`config.mk`:
```
export PLATFORM = asap7
export DESIGN_NAME = sa_wdata_steer_flat
export DESIGN_NICKNAME = d
export VERILOG_FILES = /design/src/rtl/sa_wdata_steer_pkg.sv /design/src/rtl/sa_wdata_steer_if.sv /design/src/rtl/sa_wdata_steer_fifo.sv /design/src/rtl/sa_wdata_steer.sv /design/src/flat_wrapper.sv
export SDC_FILE = /design/constraint.sdc
export NUM_CORES = 2
export LEC_CHECK = 0
export BUFFER_PORTS_ARGS = -buffer_cell BUFx2_ASAP7_75t_R
export CORE_MARGIN = 3
export CORE_UTILIZATION = 55
export CORNER = TC
export DETAILED_ROUTE_END_ITERATION = 16
export GPL_ROUTABILITY_DRIVEN = 0
export GPL_TIMING_DRIVEN = 0
export PLACE_DENSITY = 0.72
export SETUP_SLACK_MARGIN = 50.0
export SLEW_MARGIN = 40
export SYNTH_ARGS = -nofsm -noshare
export SYNTH_HDL_FRONTEND = slang
export SYNTH_SLANG_ARGS = --single-unit
```
`constraint.sdc`:
```
# times in ps, capacitances in fF
create_clock -name ACLK_i -period 501 [get_ports ACLK_i]
set_clock_uncertainty 20 [all_clocks]
set_input_delay 0 -clock ACLK_i [delete_from_list [all_inputs] [get_ports ACLK_i]]
set_output_delay 0 -clock ACLK_i [all_outputs]
set_load 3 [all_outputs]
```
`src/rtl/sa_wdata_steer_pkg.sv`:
```
// Shared width helpers for the write-data steering stage.
// Order entries carry {id,len}; W entries carry {data,strb,last}.
package sa_pkg;

   function automatic int order_entry_w(int id_w, int len_w);
      return id_w + len_w;
   endfunction

   function automatic int wentry_w(int data_w);
      return data_w + data_w / 8 + 1;
   endfunction

endpackage

```
`src/rtl/sa_wdata_steer_if.sv`:
```
// Dispatcher-side W beats, AW order pushes and the slave W channel.
// The steering block takes the slave modport; its feeders take master.
interface sa_wdata_steer_if #(
   parameter int MST_AMT          = 3,
   parameter int MST_ID_W         = (MST_AMT > 1) ? $clog2(MST_AMT) : 1,
   parameter int DATA_WIDTH       = 32,
   parameter int STRB_WIDTH       = DATA_WIDTH / 8,
   parameter int TRANS_DATA_LEN_W = 8
);
   logic [DATA_WIDTH*MST_AMT-1:0] dsp_WDATA_i;
   logic [STRB_WIDTH*MST_AMT-1:0] dsp_WSTRB_i;
   logic [MST_AMT-1:0]            dsp_WLAST_i;
   logic [MST_AMT-1:0]            dsp_WVALID_i;
   logic [MST_AMT-1:0]            dsp_slv_sel_i;
   logic [MST_AMT-1:0]            dsp_WREADY_o;
   logic [MST_ID_W-1:0]           AW_mst_id_i;
   logic [TRANS_DATA_LEN_W-1:0]   AW_AxLEN_i;
   logic                          AW_fifo_order_wr_en_i;
   logic                          AW_stall_o;
   logic [DATA_WIDTH-1:0]         s_WDATA_o;
   logic [STRB_WIDTH-1:0]         s_WSTRB_o;
   logic                          s_WLAST_o;
   logic                          s_WVALID_o;
   logic                          s_WREADY_i;
   logic                          wlast_err_o;
   logic [MST_ID_W-1:0]           wlast_err_mst_o;

   modport slave (
      input  dsp_WDATA_i, dsp_WSTRB_i, dsp_WLAST_i,
      input  dsp_WVALID_i, dsp_slv_sel_i,
      output dsp_WREADY_o,
      input  AW_mst_id_i, AW_AxLEN_i, AW_fifo_order_wr_en_i,
      output AW_stall_o,
      output s_WDATA_o, s_WSTRB_o, s_WLAST_o, s_WVALID_o,
      input  s_WREADY_i,
      output wlast_err_o, wlast_err_mst_o
   );

   modport master (
      output dsp_WDATA_i, dsp_WSTRB_i, dsp_WLAST_i,
      output dsp_WVALID_i, dsp_slv_sel_i,
      input  dsp_WREADY_o,
      output AW_mst_id_i, AW_AxLEN_i, AW_fifo_order_wr_en_i,
      input  AW_stall_o,
      input  s_WDATA_o, s_WSTRB_o, s_WLAST_o, s_WVALID_o,
      output s_WREADY_i,
      input  wlast_err_o, wlast_err_mst_o
   );
endinterface

```
`src/rtl/sa_wdata_steer_fifo.sv`:
```
// Show-ahead FIFO: o_rdata is the head entry whenever o_empty is low.
// Pushes while full and pops while empty are ignored.
module fifo #(
   parameter int WIDTH = 8,
   parameter int DEPTH = 16
) (
   input  logic             i_clk,
   input  logic             i_rst_n,
   input  logic             i_push,
   input  logic [WIDTH-1:0] i_wdata,
   input  logic             i_pop,
   output logic [WIDTH-1:0] o_rdata,
   output logic             o_full,
   output logic             o_empty
);
   localparam int AW = (DEPTH > 1) ? $clog2(DEPTH) : 1;

   logic [WIDTH-1:0] r_mem [DEPTH];
   logic [AW:0]      r_wptr;
   logic [AW:0]      r_rptr;
   logic             w_push;
   logic             w_pop;

   assign o_empty = (r_wptr == r_rptr);
   assign o_full  = (r_wptr[AW] != r_rptr[AW]) &&
                    (r_wptr[AW-1:0] == r_rptr[AW-1:0]);
   assign w_push  = i_push & ~o_full;
   assign w_pop   = i_pop & ~o_empty;
   assign o_rdata = r_mem[r_rptr[AW-1:0]];

   always_ff @(posedge i_clk) begin
      if (w_push) r_mem[r_wptr[AW-1:0]] <= i_wdata;
   end

   always_ff @(posedge i_clk or negedge i_rst_n) begin
      if (!i_rst_n) begin
         r_wptr <= '0;
         r_rptr <= '0;
      end else begin
         if (w_push) r_wptr <= r_wptr + 1'b1;
         if (w_pop)  r_rptr <= r_rptr + 1'b1;
      end
   end
endmodule

```
`src/rtl/sa_wdata_steer.sv`:
```
// Slave-side W steering: per-master beat buffers drained in AW grant
// order through one registered valid/ready output stage.
module sa_wdata_steer
   import sa_pkg::*;
#(
   parameter int MST_AMT          = 3,
   parameter int MST_ID_W         = (MST_AMT > 1) ? $clog2(MST_AMT) : 1,
   parameter int OUTSTANDING_AMT  = 8,
   parameter int WBUF_DEPTH       = 16,
   parameter int DATA_WIDTH       = 32,
   parameter int STRB_WIDTH       = DATA_WIDTH / 8,
   parameter int TRANS_DATA_LEN_W = 8
) (
   input logic             ACLK_i,
   input logic             ARESETn_i,
   sa_wdata_steer_if.slave bus
);
   localparam int OE_W = order_entry_w(MST_ID_W, TRANS_DATA_LEN_W);
   localparam int WE_W = wentry_w(DATA_WIDTH);
   localparam int NSEL = 1 << MST_ID_W;

   logic [OE_W-1:0]             w_ord_head;
   logic                        w_ord_full;
   logic                        w_ord_empty;
   logic                        w_ord_pop;
   logic [MST_ID_W-1:0]         w_cur_id;
   logic [TRANS_DATA_LEN_W-1:0] w_cur_len;

   logic [WE_W-1:0]    w_head [MST_AMT];
   logic [MST_AMT-1:0] w_full;
   logic [MST_AMT-1:0] w_empty;
   logic [MST_AMT-1:0] w_pop_buf;
   logic [WE_W-1:0]    w_head_pad [NSEL];
   logic [NSEL-1:0]    w_empty_pad;

   logic [WE_W-1:0]       w_sel;
   logic                  w_load_en;
   logic                  w_avail;
   logic                  w_fire;
   logic                  w_gen_last;

   logic [DATA_WIDTH-1:0]       r_data;
   logic [STRB_WIDTH-1:0]       r_strb;
   logic                        r_last;
   logic                        r_valid;
   logic                        r_err;
   logic [MST_ID_W-1:0]         r_err_mst;
   logic [TRANS_DATA_LEN_W-1:0] r_beat_cnt;

   fifo #(
      .WIDTH (OE_W),
      .DEPTH (OUTSTANDING_AMT)
   ) u_order (
      .i_clk   (ACLK_i),
      .i_rst_n (ARESETn_i),
      .i_push  (bus.AW_fifo_order_wr_en_i),
      .i_wdata ({bus.AW_mst_id_i, bus.AW_AxLEN_i}),
      .i_pop   (w_ord_pop),
      .o_rdata (w_ord_head),
      .o_full  (w_ord_full),
      .o_empty (w_ord_empty)
   );

   assign {w_cur_id, w_cur_len} = w_ord_head;
   assign bus.AW_stall_o = w_ord_full;

   for (genvar m = 0; m < MST_AMT; m++) begin : g_buf
      fifo #(
         .WIDTH (WE_W),
         .DEPTH (WBUF_DEPTH)
      ) u_wbuf (
         .i_clk   (ACLK_i),
         .i_rst_n (ARESETn_i),
         .i_push  (bus.dsp_WVALID_i[m] & bus.dsp_slv_sel_i[m] & ~w_full[m]),
         .i_wdata ({bus.dsp_WDATA_i[m*DATA_WIDTH +: DATA_WIDTH],
                    bus.dsp_WSTRB_i[m*STRB_WIDTH +: STRB_WIDTH],
                    bus.dsp_WLAST_i[m]}),
         .i_pop   (w_pop_buf[m]),
         .o_rdata (w_head[m]),
         .o_full  (w_full[m]),
         .o_empty (w_empty[m])
      );
   end

   assign bus.dsp_WREADY_o = ~w_full;

   // Ids with no buffer behind them read as permanently empty.
   always_comb begin
      w_empty_pad = '1;
      for (int m = 0; m < NSEL; m++) w_head_pad[m] = '0;
      for (int m = 0; m < MST_AMT; m++) begin
         w_empty_pad[m] = w_empty[m];
         w_head_pad[m]  = w_head[m];
      end
   end

   assign w_sel      = w_head_pad[w_cur_id];
   assign w_load_en  = ~r_valid | bus.s_WREADY_i;
   assign w_avail    = ~w_ord_empty & ~w_empty_pad[w_cur_id];
   assign w_fire     = w_load_en & w_avail;
   assign w_gen_last = (r_beat_cnt == w_cur_len);
   assign w_ord_pop  = w_fire & w_gen_last;

   always_comb begin
      w_pop_buf = '0;
      for (int m = 0; m < MST_AMT; m++)
         w_pop_buf[m] = w_fire && (w_cur_id == MST_ID_W'(m));
   end

   always_ff @(posedge ACLK_i or negedge ARESETn_i) begin
      if (!ARESETn_i) begin
         r_data     <= '0;
         r_strb     <= '0;
         r_last     <= 1'b0;
         r_valid    <= 1'b0;
         r_err      <= 1'b0;
         r_err_mst  <= '0;
         r_beat_cnt <= '0;
      end else begin
         r_err <= w_fire & (w_sel[0] != w_gen_last);
         if (w_fire && (w_sel[0] != w_gen_last)) r_err_mst <= w_cur_id;
         if (w_load_en) begin
            r_valid <= w_avail;
            if (w_avail) begin
               r_data     <= w_sel[WE_W-1 -: DATA_WIDTH];
               r_strb     <= w_sel[STRB_WIDTH:1];
               r_last     <= w_gen_last;
               r_beat_cnt <= w_gen_last ? '0 : r_beat_cnt + 1'b1;
            end
         end
      end
   end

   assign bus.s_WDATA_o       = r_data;
   assign bus.s_WSTRB_o       = r_strb;
   assign bus.s_WLAST_o       = r_last;
   assign bus.s_WVALID_o      = r_valid;
   assign bus.wlast_err_o     = r_err;
   assign bus.wlast_err_mst_o = r_err_mst;
endmodule

```
`src/flat_wrapper.sv`:
```
// flat-port wrapper written by rule: the top's interface ports become plain ports
module sa_wdata_steer_flat import sa_pkg::*;
#(
   parameter int MST_AMT          = 3,
   parameter int MST_ID_W         = (MST_AMT > 1) ? $clog2(MST_AMT) : 1,
   parameter int OUTSTANDING_AMT  = 8,
   parameter int WBUF_DEPTH       = 16,
   parameter int DATA_WIDTH       = 32,
   parameter int STRB_WIDTH       = DATA_WIDTH / 8,
   parameter int TRANS_DATA_LEN_W = 8
)
  (ACLK_i, ARESETn_i, bus_dsp_WDATA_i, bus_dsp_WSTRB_i, bus_dsp_WLAST_i, bus_dsp_WVALID_i, bus_dsp_slv_sel_i, bus_dsp_WREADY_o, bus_AW_mst_id_i, bus_AW_AxLEN_i, bus_AW_fifo_order_wr_en_i, bus_AW_stall_o, bus_s_WDATA_o, bus_s_WSTRB_o, bus_s_WLAST_o, bus_s_WVALID_o, bus_s_WREADY_i, bus_wlast_err_o, bus_wlast_err_mst_o);
  sa_wdata_steer_if #(.MST_AMT(MST_AMT), .MST_ID_W(MST_ID_W), .DATA_WIDTH(DATA_WIDTH), .STRB_WIDTH(STRB_WIDTH), .TRANS_DATA_LEN_W(TRANS_DATA_LEN_W)) bus_i ();
  input logic ACLK_i;
  input logic ARESETn_i;
  input wire logic [$bits(bus_i.dsp_WDATA_i)-1:0] bus_dsp_WDATA_i;
  input wire logic [$bits(bus_i.dsp_WSTRB_i)-1:0] bus_dsp_WSTRB_i;
  input wire logic [$bits(bus_i.dsp_WLAST_i)-1:0] bus_dsp_WLAST_i;
  input wire logic [$bits(bus_i.dsp_WVALID_i)-1:0] bus_dsp_WVALID_i;
  input wire logic [$bits(bus_i.dsp_slv_sel_i)-1:0] bus_dsp_slv_sel_i;
  output wire logic [$bits(bus_i.dsp_WREADY_o)-1:0] bus_dsp_WREADY_o;
  input wire logic [$bits(bus_i.AW_mst_id_i)-1:0] bus_AW_mst_id_i;
  input wire logic [$bits(bus_i.AW_AxLEN_i)-1:0] bus_AW_AxLEN_i;
  input wire logic [$bits(bus_i.AW_fifo_order_wr_en_i)-1:0] bus_AW_fifo_order_wr_en_i;
  output wire logic [$bits(bus_i.AW_stall_o)-1:0] bus_AW_stall_o;
  output wire logic [$bits(bus_i.s_WDATA_o)-1:0] bus_s_WDATA_o;
  output wire logic [$bits(bus_i.s_WSTRB_o)-1:0] bus_s_WSTRB_o;
  output wire logic [$bits(bus_i.s_WLAST_o)-1:0] bus_s_WLAST_o;
  output wire logic [$bits(bus_i.s_WVALID_o)-1:0] bus_s_WVALID_o;
  input wire logic [$bits(bus_i.s_WREADY_i)-1:0] bus_s_WREADY_i;
  output wire logic [$bits(bus_i.wlast_err_o)-1:0] bus_wlast_err_o;
  output wire logic [$bits(bus_i.wlast_err_mst_o)-1:0] bus_wlast_err_mst_o;
  assign bus_i.dsp_WDATA_i = bus_dsp_WDATA_i;
  assign bus_i.dsp_WSTRB_i = bus_dsp_WSTRB_i;
  assign bus_i.dsp_WLAST_i = bus_dsp_WLAST_i;
  assign bus_i.dsp_WVALID_i = bus_dsp_WVALID_i;
  assign bus_i.dsp_slv_sel_i = bus_dsp_slv_sel_i;
  assign bus_dsp_WREADY_o = bus_i.dsp_WREADY_o;
  assign bus_i.AW_mst_id_i = bus_AW_mst_id_i;
  assign bus_i.AW_AxLEN_i = bus_AW_AxLEN_i;
  assign bus_i.AW_fifo_order_wr_en_i = bus_AW_fifo_order_wr_en_i;
  assign bus_AW_stall_o = bus_i.AW_stall_o;
  assign bus_s_WDATA_o = bus_i.s_WDATA_o;
  assign bus_s_WSTRB_o = bus_i.s_WSTRB_o;
  assign bus_s_WLAST_o = bus_i.s_WLAST_o;
  assign bus_s_WVALID_o = bus_i.s_WVALID_o;
  assign bus_i.s_WREADY_i = bus_s_WREADY_i;
  assign bus_wlast_err_o = bus_i.wlast_err_o;
  assign bus_wlast_err_mst_o = bus_i.wlast_err_mst_o;
  sa_wdata_steer #(.MST_AMT(MST_AMT), .MST_ID_W(MST_ID_W), .OUTSTANDING_AMT(OUTSTANDING_AMT), .WBUF_DEPTH(WBUF_DEPTH), .DATA_WIDTH(DATA_WIDTH), .STRB_WIDTH(STRB_WIDTH), .TRANS_DATA_LEN_W(TRANS_DATA_LEN_W)) u_core (.ACLK_i(ACLK_i), .ARESETn_i(ARESETn_i), .bus(bus_i));
endmodule
```
==> results <==
- The biggest cell delay along the critical path is 65 ps.
- The family with the most delay on the worst path is compound AO/OA/AOI/OAI gates.
- Using the TritonRoute via totals, the vias-per-cell ratio works out to 8.92.
- Registers take between 500 and 600 µm².
- Clock tree synthesis found a total of between 1500 and 2000 sinks.
- After layout, the worst path uses 101% of the clock period.
- The synthesized design contains 1943 register bits.
- The area added between synthesis and finish is 14.3%.
- The number of endpoints with negative hold slack in the final report came to 0.
- The via count of the first global-routing pass is around 92000.
- The total area inside the core boundary comes to around 2400 µm².
- In this run the worst setup path begins at u_core.g_buf[1].u_wbuf.r_rptr[0]$_DFFE_PN0P_.
- The count of buffer and inverter cells on the critical path is 4.
- The flow ran to the end, but the final reports show violations.
- The floorplan die height is 54.8 µm.
- The count of nets left with antenna violations once routing finished came out at 0.
- Setup repair after global routing could not meet its margin everywhere.
- The longest clock path from root to sink contains 3 buffers.
- The clock reaches the later pin of the worst-skew pair after 112 ps.
- The total count of max-transition violations in the final report is 0.
- Detailed routing inserted a total of roughly 110k vias.
- The slack of the critical path is -2.88 ps.
- The checks that failed: negative setup slack.
- The total power per unit cell area is around 19000 nW/µm².
- The HPWL after detailed placement is 33000 µm.
- The worst path in the final design needs a cycle of 504 ps, including I/O delays and setup.
- Entering global routing, the biggest net connects 36 pins.
- In this run the mean area of a mapped cell was between 0.1 and 0.15 µm².
- The first global-routing pass estimated 64500 µm of wire.
- The analysis attributes to cell leakage a power of 1300 nW.
- The most critical setup path has its endpoint at u_core.bus.s_WDATA_o[2]$_DFFE_PN0P_.
- The clock edge transition at the registers on the reported setup and hold paths is 17 ps.
- In the post-synthesis netlist, the biggest area contributors are DFFHQNx1 41%, AO21x1 13%, NOR2x1 10%.
- Global routing used approximately 35% of the available M3 tracks.
- The CTS tree is built.
- The number of instances in the synthesized netlist is ~10000.
- The endpoint identified for the worst register-to-register timing path is u_core.bus.s_WDATA_o[2]$_DFFE_PN0P_.
- In this run the horizontal extent of the chip is 54.8 µm.
- The initialized floorplan defines 180 standard-cell rows.
- Once the floorplan was initialized, standard cells occupied between 50% and 60% of the core.
- The path type of the worst min-delay path is in -> reg.
- In this run, the number of DRC markers left after iteration 0 of detailed routing was 2732.
- The H-tree was split into 3 levels.
- After detailed routing, the average wire length per cell comes to 3.91 µm.
- The worst setup path is captured at a flip-flop.
- The multi-input combinational cells in the finished layout cover a total of 635 µm².
- The reported max-cap violation count is 0.
- The cell taking the most area after synthesis is DFFHQNx1.
- At the pin with the least slew margin, the transition time is 122 ps.
- The cell at the root of the clock tree is BUFx16f.
- Sequential cells were found to cover a little over two fifths of the synthesized design area.
- In this run the tool buffered the top-level ports with 175 buffer cells.
- The most utilized layer in the global route result is M2.
- Setup violations remaining at the end of the flow were counted as 1.
- The DRC violation count after routing is 0.
- The type of the setup path with the least slack is reg -> reg.
- The total of fill cells in the finished design is 12200.
- In the synthesized netlist the dominant register cell turns out to be DFFHQNx1.
- The critical path startpoint category is a flip-flop.
- The routed wire length is 48500 µm.
- Global routing used between 10% and 20% of the available M4 tracks.
- The floorplan step defined a die boundary enclosing 3010 µm².
- Of all flip-flops after synthesis, the portion carrying an async set or reset was 4.48%.
- The total clock buffers created by CTS is 103.
- For this run, the top clock speed supported by timing is roughly 2.0 GHz.
- The total number of cells along the worst setup path is 10.
- The cell area that synthesis handed to floorplanning was 1310 µm².
- The netlist uses 38 different library cells.
- Timing analysis after detailed placement gives a worst setup slack of -101 ps.
- The worst-case IR drop observed on VDD is between 10000 and 15000 µV.
- The share of synthesized area in the top cell type comes to 41.2%.
- The number of detailed-route iterations in the first pass is 6.
- The worst slew margin relative to its limit is just over 60%.
- The worst hold-check slack is 15.8 ps.
- The post-route netlist has 33.3% of its cells at a drive strength greater than 1.
- The data required time at the worst endpoint is 580 ps.
- For flop-to-flop paths, the worst setup slack is -3 ps.
- The number of top-level design ports is between 150 and 200.
- The startpoint of the worst register-to-register path is u_core.g_buf[1].u_wbuf.r_rptr[0]$_DFFE_PN0P_.
- The total congestion overflow after global routing is 0.
- The largest individual stage delay along the critical path comes from the cell DFFASRHQNx1.
- The yosys synthesis warning count is 1.
- The maximum fanout along the worst path is 10.
- The number of nets in the layout is ~12000.
- The number of antenna diodes in the final layout is 0.
- Across every metal layer, demand over resource in global routing totals 18.1%.
- After routing, the total negative slack on setup checks comes to -2.88 ps.
- The critical path data arrival time is roughly 600 ps.
- Traced cell by cell, the critical path runs through BUFx2 -> INVx2 -> BUFx2 -> BUFx2 -> OA211x2 -> AO21x1 -> AO21x1 -> AO21x1 -> AO221x2 -> OA21x2.
- The worst register-to-register path has a depth of 10.
- For this run, global-route usage on M2 was measured as about 38%.
[routing by layer]
| layer | share of wire (%) | wire, µm |
|---|---|---|
| M7 | 0.13 | 65 |
| M6 | 0.39 | 187 |
| M5 | 4.4 | 2150 |
| M4 | 21 | 10000 |
| M3 | 46 | 22100 |
| M2 | 29 | 13900 |
[cell usage in the layout, fill, tap and decap left out, drive strengths merged, types with 4 or more instances in the layout]
cell	synthesis	routed
AND2	177	177
AND3	177	177
AND4	13	13
AO21	1911	1911
AO221	16	16
AO32	4	4
AO33	6	6
AOI21	14	14
BUF	934	2292
CKINVDC	0	4
DFFASRHQN	87	87
DFFHQN	1856	1856
INV	815	836
NAND2	975	975
NOR2	1564	1564
NOR3	5	5
OA21	514	514
OA211	784	784
OAI21	93	93
OR2	71	71
OR3	352	352
OR4	16	16
TIEHI	1	87
XNOR2	51	51
XOR2	6	6
[per-stage QoR]
step	power (mW)	utilization [%]	cell area, µm²	cells
6_report	28.4	63.2	1500	12400
2_1_floorplan	20.6	-	1320	10500
5_1_grt	28.8	63.2	1500	12400
4_1_cts	27.8	62.4	1480	12300
3_5_place_dp	23.3	56.6	1340	11200
3_3_place_gp	23.2	56.6	1340	11200
[what timing repair did]
| item | 4_1_cts | 5_1_grt |
|---|---|---|
| setup buffers | 28 | 55 |
| gates resized for setup | 283 | 392 |
| endpoints found under the setup margin | 1600 | 1679 |
| hold buffers | 913 | 0 |
| endpoints found under the hold margin | 2017 | 0 |
| pin swaps | 28 | 37 |
| cloned | 6 | 11 |
[power by group]
part           internal, mW  switching [mW]
clock network          2.51            1.72
registers              8.89            1.76
logic                  6.74            6.76
total                  18.1            10.2
[cells by family after synthesis]
kind of cell | share of synthesized area (%)
AOI/OAI and AO/OA | 25.1
other | 0.00333
xor gates and xnor gates | 0.699
and+or+nand+nor | 22.4
DFF | 43.7
buffers and inverters | 8.03
[synth_stat cells (all sizes together), types with 14 or more instances]
master and count:
NOR2 1564, BUF 934, DFFASRHQN 87, OA211 784
INV 815, OR4 16, OAI21 93, AO21 1911
AND3 177, NAND2 975, DFFHQN 1856, OA21 514
OR2 71, AOI21 14, AO221 16, XNOR2 51
OR3 352, AND2 177
[flip-flops by register name (all words and copies together) (netlist names)]
register,count
u_core.g_buf.u_wbuf.r_mem,1776
u_core.u_order.r_mem,80
u_core.bus.s_WDATA_o,32
u_core.g_buf.u_wbuf.r_rptr,15
u_core.g_buf.u_wbuf.r_wptr,15
u_core.r_beat_cnt,8
u_core.bus.s_WSTRB_o,4
u_core.u_order.r_rptr,4
u_core.u_order.r_wptr,4
u_core.bus.wlast_err_mst_o,2
u_core.bus.s_WLAST_o,1
u_core.bus.s_WVALID_o,1
u_core.bus.wlast_err_o,1
[worst register-to-register path: stages, from the launching register on]
cell	delay, ps
DFFASRHQNx1	65
BUFx2	42
INVx2	32
BUFx2	46
BUFx2	51
OA211x2	54
AO21x1	32
AO21x1	28
AO21x1	39
AO221x2	57
OA21x2	32
[worst min-delay path by stage]
stage	startpoint	end	slack [ps]	cells after the start
6_report	bus_dsp_slv_sel_i[1]	u_core.g_buf[1].u_wbuf.r_wptr[0]$_DFFE_PN0P_	16	8
3_5_place_dp	ARESETn_i	u_core.g_buf[2].u_wbuf.r_rptr[4]$_DFFE_PN0P_	-12	1
4_1_cts	bus_dsp_WDATA_i[50]	u_core.g_buf[1].u_wbuf.r_mem[10][23]$_DFFE_PP_	0.3	8
2_1_floorplan	ARESETn_i	u_core.bus.s_WDATA_o[0]$_DFFE_PN0P_	-41	0
3_3_place_gp	bus_s_WREADY_i	u_core.bus.s_WVALID_o$_DFFE_PN0P_	11	3
5_1_grt	bus_dsp_slv_sel_i[1]	u_core.g_buf[1].u_wbuf.r_wptr[0]$_DFFE_PN0P_	9	8
[cell type report]
cell class | instances | share of cell area, %
Multi-Input combinational cell | 6765 | 42.3
Inverter | 815 | 2.38
Clock buffer | 168 | 3.76
Clock inverter | 25 | 0.205
Buffer | 934 | 5.78
Tie cell | 87 | 0.254
Sequential cell | 1943 | 38.3
Timing Repair Buffer | 1190 | 6.13
Tap cell | 451 | 0.877
(Power assumes the default switching activity.)
